[src/rtl/pipe_pkg.sv]
// Shared definitions for pipeline-stage registers: state encoding, RV32 NOP constant
// and the flush drop-amount helper.
package pipe_pkg;

  localparam logic [1:0] ST_EMPTY = 2'd0;
  localparam logic [1:0] ST_FULL  = 2'd1;
  localparam logic [1:0] ST_SKID  = 2'd2;

  localparam logic [31:0] RV_NOP = 32'h0000_0013;

  typedef enum logic [1:0] {
    S_EMPTY = ST_EMPTY,
    S_FULL  = ST_FULL,
    S_SKID  = ST_SKID
  } stage_state_t;

  // Beats lost on a flush: an unsent main entry, a held skid entry, and a same-cycle accept.
  function automatic logic [1:0] drop_amount(input logic main_v, input logic send,
                                             input logic skid_v, input logic accept);
    return {1'b0, main_v & ~send} + {1'b0, skid_v} + {1'b0, accept};
  endfunction

endpackage

[src/rtl/pipe_stage_skid_reg_sat_counter.sv]
// Saturating up-counter that adds 0..3 per cycle and sticks at all-ones.
module sat_counter #(
  parameter int WIDTH = 8
) (
  input  logic             clk,
  input  logic             reset_n,
  input  logic [1:0]       inc,
  output logic [WIDTH-1:0] count
);

  logic [WIDTH-1:0] r_count;
  logic [WIDTH:0]   w_sum;

  // One extra bit catches any overflow past all-ones.
  assign w_sum = {1'b0, r_count} + (WIDTH+1)'(inc);

  always_ff @(posedge clk) begin
    if (!reset_n) begin
      r_count <= '0;
    end else if (w_sum[WIDTH]) begin
      r_count <= '1;
    end else begin
      r_count <= w_sum[WIDTH-1:0];
    end
  end

  assign count = r_count;

endmodule

[src/rtl/pipe_stage_skid_reg.sv]
// Pipeline-stage register with valid/ready handshake, 2-entry skid buffer, registered
// in_ready, flush-to-bubble and a saturating count of flushed beats.
module pipe_stage_skid_reg
  import pipe_pkg::*;
#(
  parameter int                 DATA_W     = 64,
  parameter logic [DATA_W-1:0]  BUBBLE_VAL = '0,
  parameter int                 CNT_W      = 8
) (
  input  logic              clk,
  input  logic              reset_n,
  input  logic              flush,
  input  logic              in_valid,
  output logic              in_ready,
  input  logic [DATA_W-1:0] in_data,
  output logic              out_valid,
  input  logic              out_ready,
  output logic [DATA_W-1:0] out_data,
  output logic [CNT_W-1:0]  drop_cnt
);

  stage_state_t      r_state, w_state_next;
  logic [DATA_W-1:0] r_main, w_main_next;
  logic [DATA_W-1:0] r_skid, w_skid_next;
  logic              r_in_ready;
  logic              w_accept, w_send, w_skid_valid;
  logic [1:0]        w_drop_inc;

  assign out_valid    = (r_state != S_EMPTY);
  assign w_skid_valid = (r_state == S_SKID);
  assign w_accept     = in_valid & r_in_ready;
  assign w_send       = out_valid & out_ready;

  always_comb begin
    w_state_next = r_state;
    w_main_next  = r_main;
    w_skid_next  = r_skid;
    w_drop_inc   = 2'd0;
    if (flush) begin
      w_state_next = S_EMPTY;
      w_drop_inc   = drop_amount(out_valid, w_send, w_skid_valid, w_accept);
    end else begin
      case (r_state)
        S_EMPTY: begin
          if (w_accept) begin
            w_state_next = S_FULL;
            w_main_next  = in_data;
          end
        end
        S_FULL: begin
          if (w_accept && w_send) begin
            w_main_next = in_data;
          end else if (w_send) begin
            w_state_next = S_EMPTY;
          end else if (w_accept) begin
            w_state_next = S_SKID;
            w_skid_next  = in_data;
          end
        end
        S_SKID: begin
          if (w_send) begin
            w_state_next = S_FULL;
            w_main_next  = r_skid;
            w_skid_next  = BUBBLE_VAL;
          end
        end
        default: w_state_next = S_EMPTY;
      endcase
    end
  end

  always_ff @(posedge clk) begin
    if (!reset_n) begin
      r_state    <= S_EMPTY;
      r_main     <= BUBBLE_VAL;
      r_skid     <= BUBBLE_VAL;
      r_in_ready <= 1'b0;
    end else begin
      r_state    <= w_state_next;
      r_main     <= w_main_next;
      r_skid     <= w_skid_next;
      // Ready for next cycle exactly when the skid entry will be free.
      r_in_ready <= (w_state_next != S_SKID);
    end
  end

  sat_counter #(.WIDTH(CNT_W)) u_drop_cnt (
    .clk     (clk),
    .reset_n (reset_n),
    .inc     (w_drop_inc),
    .count   (drop_cnt)
  );

  assign in_ready = r_in_ready;
  assign out_data = out_valid ? r_main : BUBBLE_VAL;

endmodule
[config.mk]
export PLATFORM = ihp-sg13g2
export DESIGN_NAME = pipe_stage_skid_reg
export DESIGN_NICKNAME = d
export VERILOG_FILES = /design/src/rtl/pipe_pkg.sv /design/src/rtl/pipe_stage_skid_reg_sat_counter.sv /design/src/rtl/pipe_stage_skid_reg.sv
export SDC_FILE = /design/constraint.sdc
export NUM_CORES = 1
export LEC_CHECK = 0
export BUFFER_PORTS_ARGS = -buffer_cell sg13g2_buf_2
export CORE_MARGIN = 25
export CORE_UTILIZATION = 41
export DETAILED_ROUTE_END_ITERATION = 12
export RECOVER_POWER = 100
export SETUP_SLACK_MARGIN = 0.5
export SYNTH_ARGS = -nofsm -noshare
export SYNTH_HDL_FRONTEND = slang
export SYNTH_HIERARCHICAL = 1
export SYNTH_SLANG_ARGS = --single-unit
export TNS_END_PERCENT = 1
[constraint.sdc]
create_clock -name clk -period 1.5 [get_ports clk]
set_input_delay 0.075 -clock clk [delete_from_list [all_inputs] [get_ports clk]]
set_output_delay 0.075 -clock clk [all_outputs]
set_load 0.05 [all_outputs]
==> impl_metrics.tcl, run 1 <==
set metrics [dict create \
    die_h_um 237 \
    power.total_mw 10.5 \
    drtIter0Drc 338 \
    cts-htree-levels 5 \
    drc 0 \
    dp_hpwl_mm 24.3 \
    peakVddDrop_uv 14500 \
    endpoint "r_skid[45]$_SDFFE_PN0P_" \
    period_minus_slack_ns 1.35 \
    dieArea_sq_um 56300 \
    hold_ws_ns 0.0293 \
    nets 1423 \
    drt_first_pass_iters 5 \
    drive_above_1_share_pct 14.7 \
    finalSetupViolations 0 \
    rrSetupSlack_ns 0.15 \
    synthCells 879 \
    core_area_sq_um 34600 \
    violations "max-fanout violations" \
    vias 7308 \
    timing.rr.start "r_state[1]$_SDFF_PN0_" \
    pwr-share-seq_pct 49.4 \
    clk_pin_slew_worst_paths_ns 0.03 \
    required_ns 1.75 \
    final_max_slew_viol_count 0 \
    nWellTaps 0 \
    max_cap_violations 0 \
    hold_path.class "primary input to flop" \
    worst-setup-path-type "flop to flop" \
    pwr-share-comb_pct 7.4 \
    areaGrowthSynthToFinish_pct 38.2 \
    layout_common_cells "186 x buf_1, 139 x tiehi, 137 x dfrbpq_1" \
    clockBufferDepth 3 \
    reg2reg_to "r_skid[45]$_SDFFE_PN0P_" \
    tritoncts "built" \
    outcome "finished, violations left" \
    yosys_warnings 4 \
    hp-start "reset_n" \
    p_clk_share_pct 43.2 \
    io_pins 143 \
    routabilityCongestion 0.495 \
    swShare_pct 17.3 \
    yosysUniqueCellTypes 27 \
    crit_top_cell "buf_1" \
    post-route-util_pct 57.4 \
    fmaxAchievable_ghz 0.741 \
    rows 49 \
    grt_first_pass_wirelength_mm 49.9 \
    crit_slowest_cell "dfrbpq_1" \
    vias_per_cell 5.36 \
    routed_wirelength_mm 32.4 \
    worst_r2r_path_depth 10 \
    drv_fanout 1 \
    clock_latency_ns 0.37 \
    net-switching-power_mw 1.82 \
    cellPowerDensity_nw_per_um2 530 \
    seq_area_frac_synth_pct 47.4 \
    hold_viol_final 0 \
    grt_use_total_pct 7.66 \
    rsz0062_at_grt "true" \
    arrival_ns 1.60 \
    syn-cell-area_sq_um 14400 \
    cts_root_buf "buf_8" \
    ys_ff_latch 139 \
    crit_buf_inv 6 \
    cp_max_fo 8 \
    avgSynthCellArea_sq_um 16.4 \
    clock_skew_ns 0.00856 \
    cp-startpoint "r_state[1]$_SDFF_PN0_" \
    portBuffers 142 \
    antenna_cells 0 \
    path_cells "nand3b_1 > buf_1 > buf_1 > buf_1 > o21ai_1 > buf_1 > buf_4 > buf_2 > a21o_1 > o21ai_1" \
    total_leakage_power_nw 1050 \
    grt_max_degree 17 \
    path_depth 10 \
    worstSetupEndpointType "flop" \
    grt.overflow.total 0 \
    cp-start-kind "flop" \
    antenna_found_initial 0 \
    tightest_slew_ns 0.259 \
    fin_crit_sh_pct 90.0 \
    start_util_pct 41.6 \
    cts-buffers-inserted 49 \
    wl_per_cell_um 23.8 \
    cpPeakStageDelay_ns 0.24 \
    cts_sinks 139 \
    critPathTopFamily "buffers and inverters" \
    die_w_um 237 \
    cellInternalPower_mw 8.71 \
    grt_pass1_vias 7493 \
    layout_commonest_cell "buf_1" \
    relSlewSlack_pct 89.7 \
    finalSetupTns_ns 0 \
    ant_nets 0 \
]
cells by family (layout without fill, tap and decap cells):
kind of cell / Yosys count / count (layout) / synth area share [%]
muxes: 66 / 66 / 8.33
DFF: 139 / 139 / 47.4
other: 2 / 139 / 0.101
xor gates and xnor gates: 5 / 5 / 0.505
buffers and inverters: 164 / 511 / 10.2
AOI/OAI and AO/OA: 212 / 212 / 17.5
and+or+nand+nor: 291 / 291 / 16.0
sequential cells by signal, indices dropped and copies added (netlist names):
register,count
r_main,64
r_skid,64
u_drop_cnt/count,8
r_state,2
in_ready,1
worst register-to-register path: cells and delay by family (launching register included):
| family | cells | stage delay [ns] |
|---|---|---|
| simple gates | 1 | 0.15 |
| compound gates | 3 | 0.22 |
| flops | 1 | 0.24 |
| buf+inv | 6 | 0.63 |
area by class of cell:
class | instances | area, sq um
fillers | 1900 | 14700
flip-flops and latches | 139 | 6810
tie cells | 139 | 1010
clock inverters | 11 | 59.9
repair buffers | 376 | 3890
multi-input cells | 574 | 6170
inverters | 75 | 408
clock buffers | 49 | 1500
Yosys cell counts:
cell | count | area [sq um]
o21ai_1 | 75 | 680
buf_2 | 11 | 99.8
inv_1 | 75 | 408
a22oi_1 | 2 | 21.7
a21oi_2 | 1 | 14.5
or2_1 | 2 | 18.1
nor2b_1 | 1 | 9.07
nand2_1 | 70 | 508
dfrbpq_1 | 139 | 6810
buf_4 | 20 | 290
xor2_1 | 1 | 14.5
and3_1 | 6 | 76.2
nand3b_1 | 2 | 25.4
mux2_1 | 66 | 1200
a21o_1 | 65 | 826
a21oi_1 | 5 | 45.4
nand2b_1 | 4 | 36.3
buf_8 | 15 | 354
nand4_1 | 1 | 10.9
and2_1 | 3 | 27.2
tiehi | 2 | 14.5
nor3_1 | 1 | 9.07
nand3_1 | 66 | 599
xnor2_1 | 4 | 58.1
buf_1 | 43 | 312
nor2_1 | 135 | 980
a221oi_1 | 64 | 929
metal layers:
layer   share of wire [%]  GRT usage [%]  wire [um]
Metal2                 56           19.4      18200
Metal3                 42           12.0      13700
Metal4                1.5         0.0938        501
Metal5                  0              0          0
power by group through the flow:
stage | sequential, mW | clock [mW] | combinational (mW)
after detailed placement | 5.24 | 0 | 0.624
after floorplan | 5.24 | 0 | 0.418
after global placement | 5.24 | 0 | 0.621
final | 5.20 | 4.55 | 0.779
after global routing | 5.21 | 4.79 | 0.861
after CTS | 5.20 | 4.60 | 0.785
worst min path at each step:
stage,to,slack (ns),depth (start not counted)
floorplan,u_drop_cnt/count[7]$_SDFF_PN0_,0.16,1
global placement,r_skid[15]$_SDFFE_PN0P_,0.26,3
detailed placement,r_skid[19]$_SDFFE_PN0P_,0.26,3
CTS,in_ready$_SDFF_PN0_,0.004,3
global route,r_main[0]$_SDFFE_PN0P_,0.03,3
finish,r_main[0]$_SDFFE_PN0P_,0.03,3
metrics by stage:
stage / std cells / instance area (sq um) / setup slack [ns]
2_1_floorplan: 1016 / 15400 / 0.165
3_3_place_gp: 1221 / 16800 / 0.0903
3_5_place_dp: 1221 / 16800 / 0.0434
4_1_cts: 1362 / 20300 / 0.244
5_1_grt: 1363 / 19900 / 0.0750
6_report: 1363 / 19900 / 0.150
what timing repair did:
action | in CTS | in global routing
hold buffers | 66 | 0
setup buffers | 15 | 1
pin swaps | 8 | 4
hold endpoints to repair | 70 | 0
gates resized for setup | 132 | 9
endpoints found under the setup margin | 202 | 202
cloned | 0 | 0
No activity file was read; power rests on OpenSTA's default activity.
==> inputs of run 2 (changes only) <==
SETUP_SLACK_MARGIN = 0.4   (was 0.5)
==> run 2 against run 1 <==
- the flow still finishes with violations (max-fanout violations)
- sequential share of layout area hardly changed
- final cell count stayed put
- highest routed layer unchanged
- non-clock buffer count stayed put
- power hardly changed
- critical endpoint unchanged
==> impl_metrics.tcl, run 2 (synthesized netlist as in run 1, its figures left out) <==
set metrics [dict create \
    outcome "finished, violations left" \
    violations "max-fanout violations" \
    layout_common_cells "186 x buf_1, 139 x tiehi, 137 x dfrbpq_1" \
    grt_first_pass_wirelength_mm 49.9 \
    rsz0062_at_grt "true" \
    crit_slowest_cell "dfrbpq_1" \
    rrSetupSlack_ns 0.15 \
    hold_viol_final 0 \
    path_cells "nand3b_1 > buf_1 > buf_1 > buf_1 > o21ai_1 > buf_1 > buf_4 > buf_2 > a21o_1 > o21ai_1" \
    pwr-share-seq_pct 49.4 \
    tritoncts "built" \
    nets 1423 \
    worstSetupEndpointType "flop" \
    dieArea_sq_um 56300 \
    fillers 1902 \
    clock_skew_ns 0.00871 \
    areaGrowthSynthToFinish_pct 38.1 \
    dp_hpwl_mm 24.3 \
    drive_above_1_share_pct 14.6 \
    cp-start-kind "flop" \
    rows 49 \
    worst_r2r_path_depth 10 \
    hold_path.class "primary input to flop" \
    drtIter0Drc 323 \
    timing.rr.start "r_state[1]$_SDFF_PN0_" \
    die_w_um 237 \
    grt.overflow.total 0 \
    drc 0 \
    busiest_layer "Metal2" \
    cts_root_buf "buf_8" \
    cp_max_fo 8 \
    final_max_slew_viol_count 0 \
    worst-setup-path-type "flop to flop" \
    period_minus_slack_ns 1.35 \
    net-switching-power_mw 1.82 \
    use_metal3_pct 12.0 \
    routabilityCongestion 0.495 \
    core_area_sq_um 34600 \
    grt_use_total_pct 7.66 \
    finalSetupTns_ns 0 \
    grt_max_degree 17 \
    vias 7302 \
    routed_wirelength_mm 32.4 \
    p_clk_share_pct 43.2 \
    max_cap_violations 0 \
    cellInternalPower_mw 8.71 \
    grtUsagemetal4_pct 0.0938 \
    layout_commonest_cell "buf_1" \
    cpPeakStageDelay_ns 0.24 \
    clockBufferDepth 3 \
    drt_first_pass_iters 5 \
    fin_cells 1363 \
    cts-buffers-inserted 49 \
    clock_latency_ns 0.37 \
    worst_hold_path.endpoint "r_main[0]$_SDFFE_PN0P_" \
    tightest_slew_ns 0.259 \
    arrival_ns 1.59 \
    pwr-share-comb_pct 7.4 \
    fmaxAchievable_ghz 0.742 \
    crit_top_cell "buf_1" \
    cts-htree-levels 5 \
    placed_cells 1221 \
    hp-start "reset_n" \
    use_metal2_pct 19.4 \
    vias_per_cell 5.36 \
    start_util_pct 41.6 \
    cts_sinks 139 \
    grt_pass1_vias 7493 \
    relSlewSlack_pct 89.7 \
    die_h_um 237 \
    portBuffers 142 \
    cellPowerDensity_nw_per_um2 530 \
    nWellTaps 0 \
    swShare_pct 17.3 \
    fin_crit_sh_pct 89.9 \
    total_leakage_power_nw 1050 \
    antenna_cells 0 \
    peakVddDrop_uv 14500 \
    hold-path-cell-count 3 \
    ant_nets 0 \
    wl_per_cell_um 23.8 \
    drv_fanout 1 \
    finalSetupViolations 0 \
    clk_pin_slew_worst_paths_ns 0.03 \
    required_ns 1.75 \
    antenna_found_initial 0 \
    reg2reg_to "r_skid[45]$_SDFFE_PN0P_" \
    io_pins 143 \
]
run 2: layer usage:
layer,vias to the layer above,wire length [um]
Metal5,-,0
Metal4,0,547
Metal1,3950,-
Metal2,3242,18100
Metal3,110,13800
run 2: power by group through the flow:
stage | Sequential [mW] | Combinational, mW | Clock [mW]
final | 5.20 | 0.778 | 4.55
after global placement | 5.24 | 0.621 | 0
after floorplan | 5.24 | 0.418 | 0
after CTS | 5.20 | 0.785 | 4.60
after detailed placement | 5.24 | 0.624 | 0
after global routing | 5.21 | 0.860 | 4.79
run 2: layout make-up:
type / instances / area, sq um / area share (%)
clock buffer: 49 / 1500 / 7.57
inverter: 75 / 408 / 2.06
tie: 139 / 1010 / 5.08
sequential: 139 / 6810 / 34.3
multi-input combinational: 574 / 6170 / 31.1
clock inverter: 11 / 59.9 / 0.302
timing repair buffer: 376 / 3890 / 19.6
run 2: critical path, delay by kind of cell (launching register included):
kind | cells | cell delay [ns]
AND/OR/NAND/NOR | 1 | 0.15
flip-flops | 1 | 0.24
AO/OA/AOI/OAI | 3 | 0.22
buffers and inverters | 6 | 0.63
run 2: worst max-delay path by stage:
stage	from	end	slack (ns)	cells past startpoint
floorplan	r_state[0]$_SDFF_PN0_	u_drop_cnt/count[5]$_SDFF_PN0_	0.16	13
global placement	r_state[1]$_SDFF_PN0_	r_main[25]$_SDFFE_PN0P_	0.09	6
detailed placement	r_state[0]$_SDFF_PN0_	u_drop_cnt/count[4]$_SDFF_PN0_	0.04	9
CTS	r_state[0]$_SDFF_PN0_	u_drop_cnt/count[4]$_SDFF_PN0_	0.24	10
global route	r_state[0]$_SDFF_PN0_	r_main[18]$_SDFFE_PN0P_	0.08	7
finish	r_state[1]$_SDFF_PN0_	r_skid[45]$_SDFFE_PN0P_	0.15	10
run 2: repair_timing:
action | 4_1_cts | 5_1_grt
resized for setup | 132 | 8
pin swaps | 8 | 4
setup buffers | 15 | 1
hold buffers | 66 | 0
endpoints found under the hold margin | 70 | 0
setup endpoints to repair | 200 | 199
run 2: metrics by stage:
step                setup WS [ns]  instance area (sq um)  total power, mW  util [%]  hold slack [ns]
floorplan                   0.165                  15400             5.66         -            0.162
global placement           0.0903                  16800             5.86      48.5            0.260
detailed placement         0.0434                  16800             5.87      48.5            0.263
CTS                         0.244                  20300             10.6      58.6          0.00393
global route               0.0750                  19900             10.9      57.4           0.0303
finish                      0.152                  19900             10.5      57.4           0.0295
==> inputs of run 3 (changes only) <==
ABC_AREA = 1   (was unset)
==> run 3 against run 2 <==
- the flow finishes with violations (max-fanout violations, negative setup slack)
- combinational power shrank 0.5%
- final cell count grew 9.0%
- utilization down 0.36 points
- synthesized cell count increased by 14%
- area after synthesis increased by 5.5%
- global-route usage fell by 0.42 points
- largest cell class unchanged
- highest routed layer unchanged
==> impl_metrics.tcl, run 3 <==
set metrics [dict create \
    routed_wirelength_mm 32.1 \
    grt_pass1_vias 7790 \
    hold-path-cell-count 6 \
    synth_commonest_cells "152 x nand2_1, 139 x dfrbpq_1, 126 x nand2_2" \
    outcome "finished, violations left" \
    pwr-share-comb_pct 7.4 \
    layout_commonest_cell "nand2_1" \
    ant_nets 0 \
    worstSetupEndpointType "flop" \
    cellPowerDensity_nw_per_um2 509 \
    routabilityCongestion 0.520 \
    antenna_found_initial 0 \
    yosysTopAreaCell "dfrbpq_1" \
    fin_area_sq_um 20700 \
    clk_pin_slew_worst_paths_ns 0.03 \
    grt_first_pass_wirelength_mm 49.7 \
    drc 0 \
    wl_metal4_um 684 \
    cp-start-kind "flop" \
    dp_hpwl_mm 24.1 \
    grt.overflow.total 0 \
    peakVddDrop_uv 9030 \
    cts-htree-levels 5 \
    synth_most_common_cell "nand2_1" \
    die_w_um 242 \
    drt_first_pass_iters 4 \
    violations "max-fanout violations, negative setup slack" \
    cp_max_fo 4 \
    path_depth 16 \
    finalSetupViolations 1 \
    dieArea_sq_um 58700 \
    worst_hold_path.endpoint "r_state[0]$_SDFF_PN0_" \
    reg2reg_to "u_drop_cnt/count[1]$_SDFF_PN0_" \
    antenna_cells 0 \
    ys_top_cells_by_area "dfrbpq_1 45%, nand2_2 9.0%, nand2_1 7.3%" \
    arrival_ns 1.78 \
    required_ns 1.74 \
    ys_ff_latch 139 \
    grt_use_total_pct 7.24 \
    crit_buf_inv 9 \
    cts-buffers-inserted 49 \
    cts_root_buf "buf_8" \
    vias 7462 \
    critPathTopFamily "buffers and inverters" \
    synthCells 1002 \
    areaGrowthSynthToFinish_pct 36.2 \
    avgSynthCellArea_sq_um 15.1 \
    swShare_pct 17.3 \
    top_layer_used "Metal4" \
    worst-setup-path-type "flop to flop" \
    drtIter0Drc 299 \
    core_area_sq_um 36200 \
    crit_top_cell "buf_1" \
    clock_latency_ns 0.37 \
    cts_sinks 139 \
    worst_r2r_path_depth 16 \
    vias_per_cell 5.02 \
    fmaxAchievable_ghz 0.653 \
    pwr-share-seq_pct 49.1 \
    path_cells "buf_2 > nand2_1 > nand3_1 > nand2_1 > nor2b_2 > nand2_2 > buf_1 > buf_1 > buf_1 > buf_1 > buf_1 > buf_1 > buf_1 > buf_1 > xnor2_1 > a21oi_1" \
    postPlaceCellArea_sq_um 17300 \
    hold_path.class "primary input to flop" \
    rrSetupSlack_ns -0.03 \
    nets 1546 \
    layout_common_cells "148 x nand2_1, 146 x buf_2, 139 x tiehi" \
    max_cap_violations 0 \
    drive_above_1_share_pct 31.3 \
    wl_metal2_mm 18.0 \
    fin_crit_sh_pct 102 \
    hp-start "out_ready" \
    io_pins 143 \
    cellInternalPower_mw 8.69 \
    crit_slowest_cell "dfrbpq_2" \
    total_leakage_power_nw 1120 \
    rows 50 \
    relSlewSlack_pct 88.2 \
    yosysUniqueCellTypes 26 \
    net-switching-power_mw 1.82 \
    final_max_slew_viol_count 0 \
    drv_fanout 1 \
    die_h_um 242 \
    grt_max_degree 17 \
    clockBufferDepth 3 \
    yosys.area.top_type_share_pct 44.9 \
    hold_viol_final 0 \
    wl_per_cell_um 21.6 \
    portBuffers 142 \
    nWellTaps 0 \
    cpPeakStageDelay_ns 0.24 \
    period_minus_slack_ns 1.53 \
    syn-cell-area_sq_um 15200 \
    rsz0062_at_grt "true" \
    hold_ws_ns 0.0428 \
    seq_area_frac_synth_pct 44.9 \
    timing.rr.start "r_state[1]$_SDFF_PN0_" \
    routed-wl-metal3_mm 13.5 \
    setup_slack_ns -0.0318 \
    p_clk_share_pct 43.5 \
    clock_skew_ns 0.00604 \
    start_util_pct 41.9 \
    yosys_warnings 4 \
    tritoncts "built" \
    tightest_slew_ns 0.296 \
    finalSetupTns_ns -0.0318 \
    synth-main-ff-cell "dfrbpq_1" \
]
-- run 3: cell count changes after synthesis, sizes merged, moves of 60 or more --
cell    before  now
mux2        66    0
o21ai       75    3
nor2       135   75
nand2       70  278
a21oi        6   77
a221oi      64    0
nor2b        1  129
nand4        1   63
a21o        65    0
-- run 3: power by group through the flow --
stage | Clock [mW] | Sequential (mW) | Combinational [mW]
final | 4.57 | 5.16 | 0.774
after CTS | 4.64 | 5.16 | 0.749
after global placement | 0 | 5.20 | 0.628
after detailed placement | 0 | 5.20 | 0.631
after floorplan | 0 | 5.20 | 0.490
after global routing | 4.82 | 5.16 | 0.860
-- run 3: area by class of cell --
type | count | area (sq um)
multi-input combinational | 705 | 6680
inverter | 76 | 432
fill | 2017 | 15500
timing repair buffer | 367 | 4160
tie | 139 | 1010
sequential | 139 | 6810
clock buffer | 49 | 1500
clock inverter | 11 | 59.9
-- run 3: logic make-up after synthesis --
group	count (synthesis)	share of synthesized area, %
compound gates	80	4.82
xor+xnor	4	0.383
buf+inv	156	11.5
flops	139	44.9
other cells	2	0.0957
simple gates	621	38.3
-- run 3: worst max path at each step --
stage,start,end,slack (ns)
floorplan,r_state[0]$_SDFF_PN0_,u_drop_cnt/count[0]$_SDFF_PN0_,-0.23
global placement,r_state[1]$_SDFF_PN0_,u_drop_cnt/count[6]$_SDFF_PN0_,-0.04
CTS,r_state[1]$_SDFF_PN0_,u_drop_cnt/count[5]$_SDFF_PN0_,0.03
finish,r_state[1]$_SDFF_PN0_,u_drop_cnt/count[1]$_SDFF_PN0_,-0.03
global route,r_state[1]$_SDFF_PN0_,u_drop_cnt/count[1]$_SDFF_PN0_,-0.15
detailed placement,r_state[1]$_SDFF_PN0_,u_drop_cnt/count[6]$_SDFF_PN0_,-0.06
-- run 3: timing repair --
item	in CTS	in global routing
setup endpoints to repair	201	203
pin swaps	6	10
gates resized for setup	23	115
hold buffers	66	0
endpoints found under the hold margin	66	0
setup buffers	15	5
-- run 3: stage by stage --
step                      power [mW]  setup WS [ns]  util, %  instances
after global placement          5.83        -0.0354     47.7       1340
after detailed placement        5.83        -0.0646     47.7       1340
after floorplan                 5.69         -0.230        -       1139
after CTS                       10.5         0.0322     55.5       1481
final                           10.5        -0.0318     57.1       1486
after global routing            10.8         -0.152     57.1       1486
-- run 3: layer usage --
layer | global-route usage [%] | up-vias
Metal5 | 0 | -
Metal4 | 0.0446 | 0
Metal3 | 11.3 | 129
Metal2 | 18.3 | 3209
Metal1 | - | 4124
-- run 3: worst register-to-register path: stages (launching register included) --
cell      delay [ns]
dfrbpq_2        0.24
buf_2           0.13
nand2_1         0.09
nand3_1         0.06
nand2_1         0.06
nor2b_2         0.07
nand2_2         0.05
buf_1           0.07
buf_1           0.07
buf_1           0.07
buf_1           0.06
buf_1           0.06
buf_1           0.07
buf_1           0.07
buf_1           0.07
xnor2_1         0.10
a21oi_1         0.07
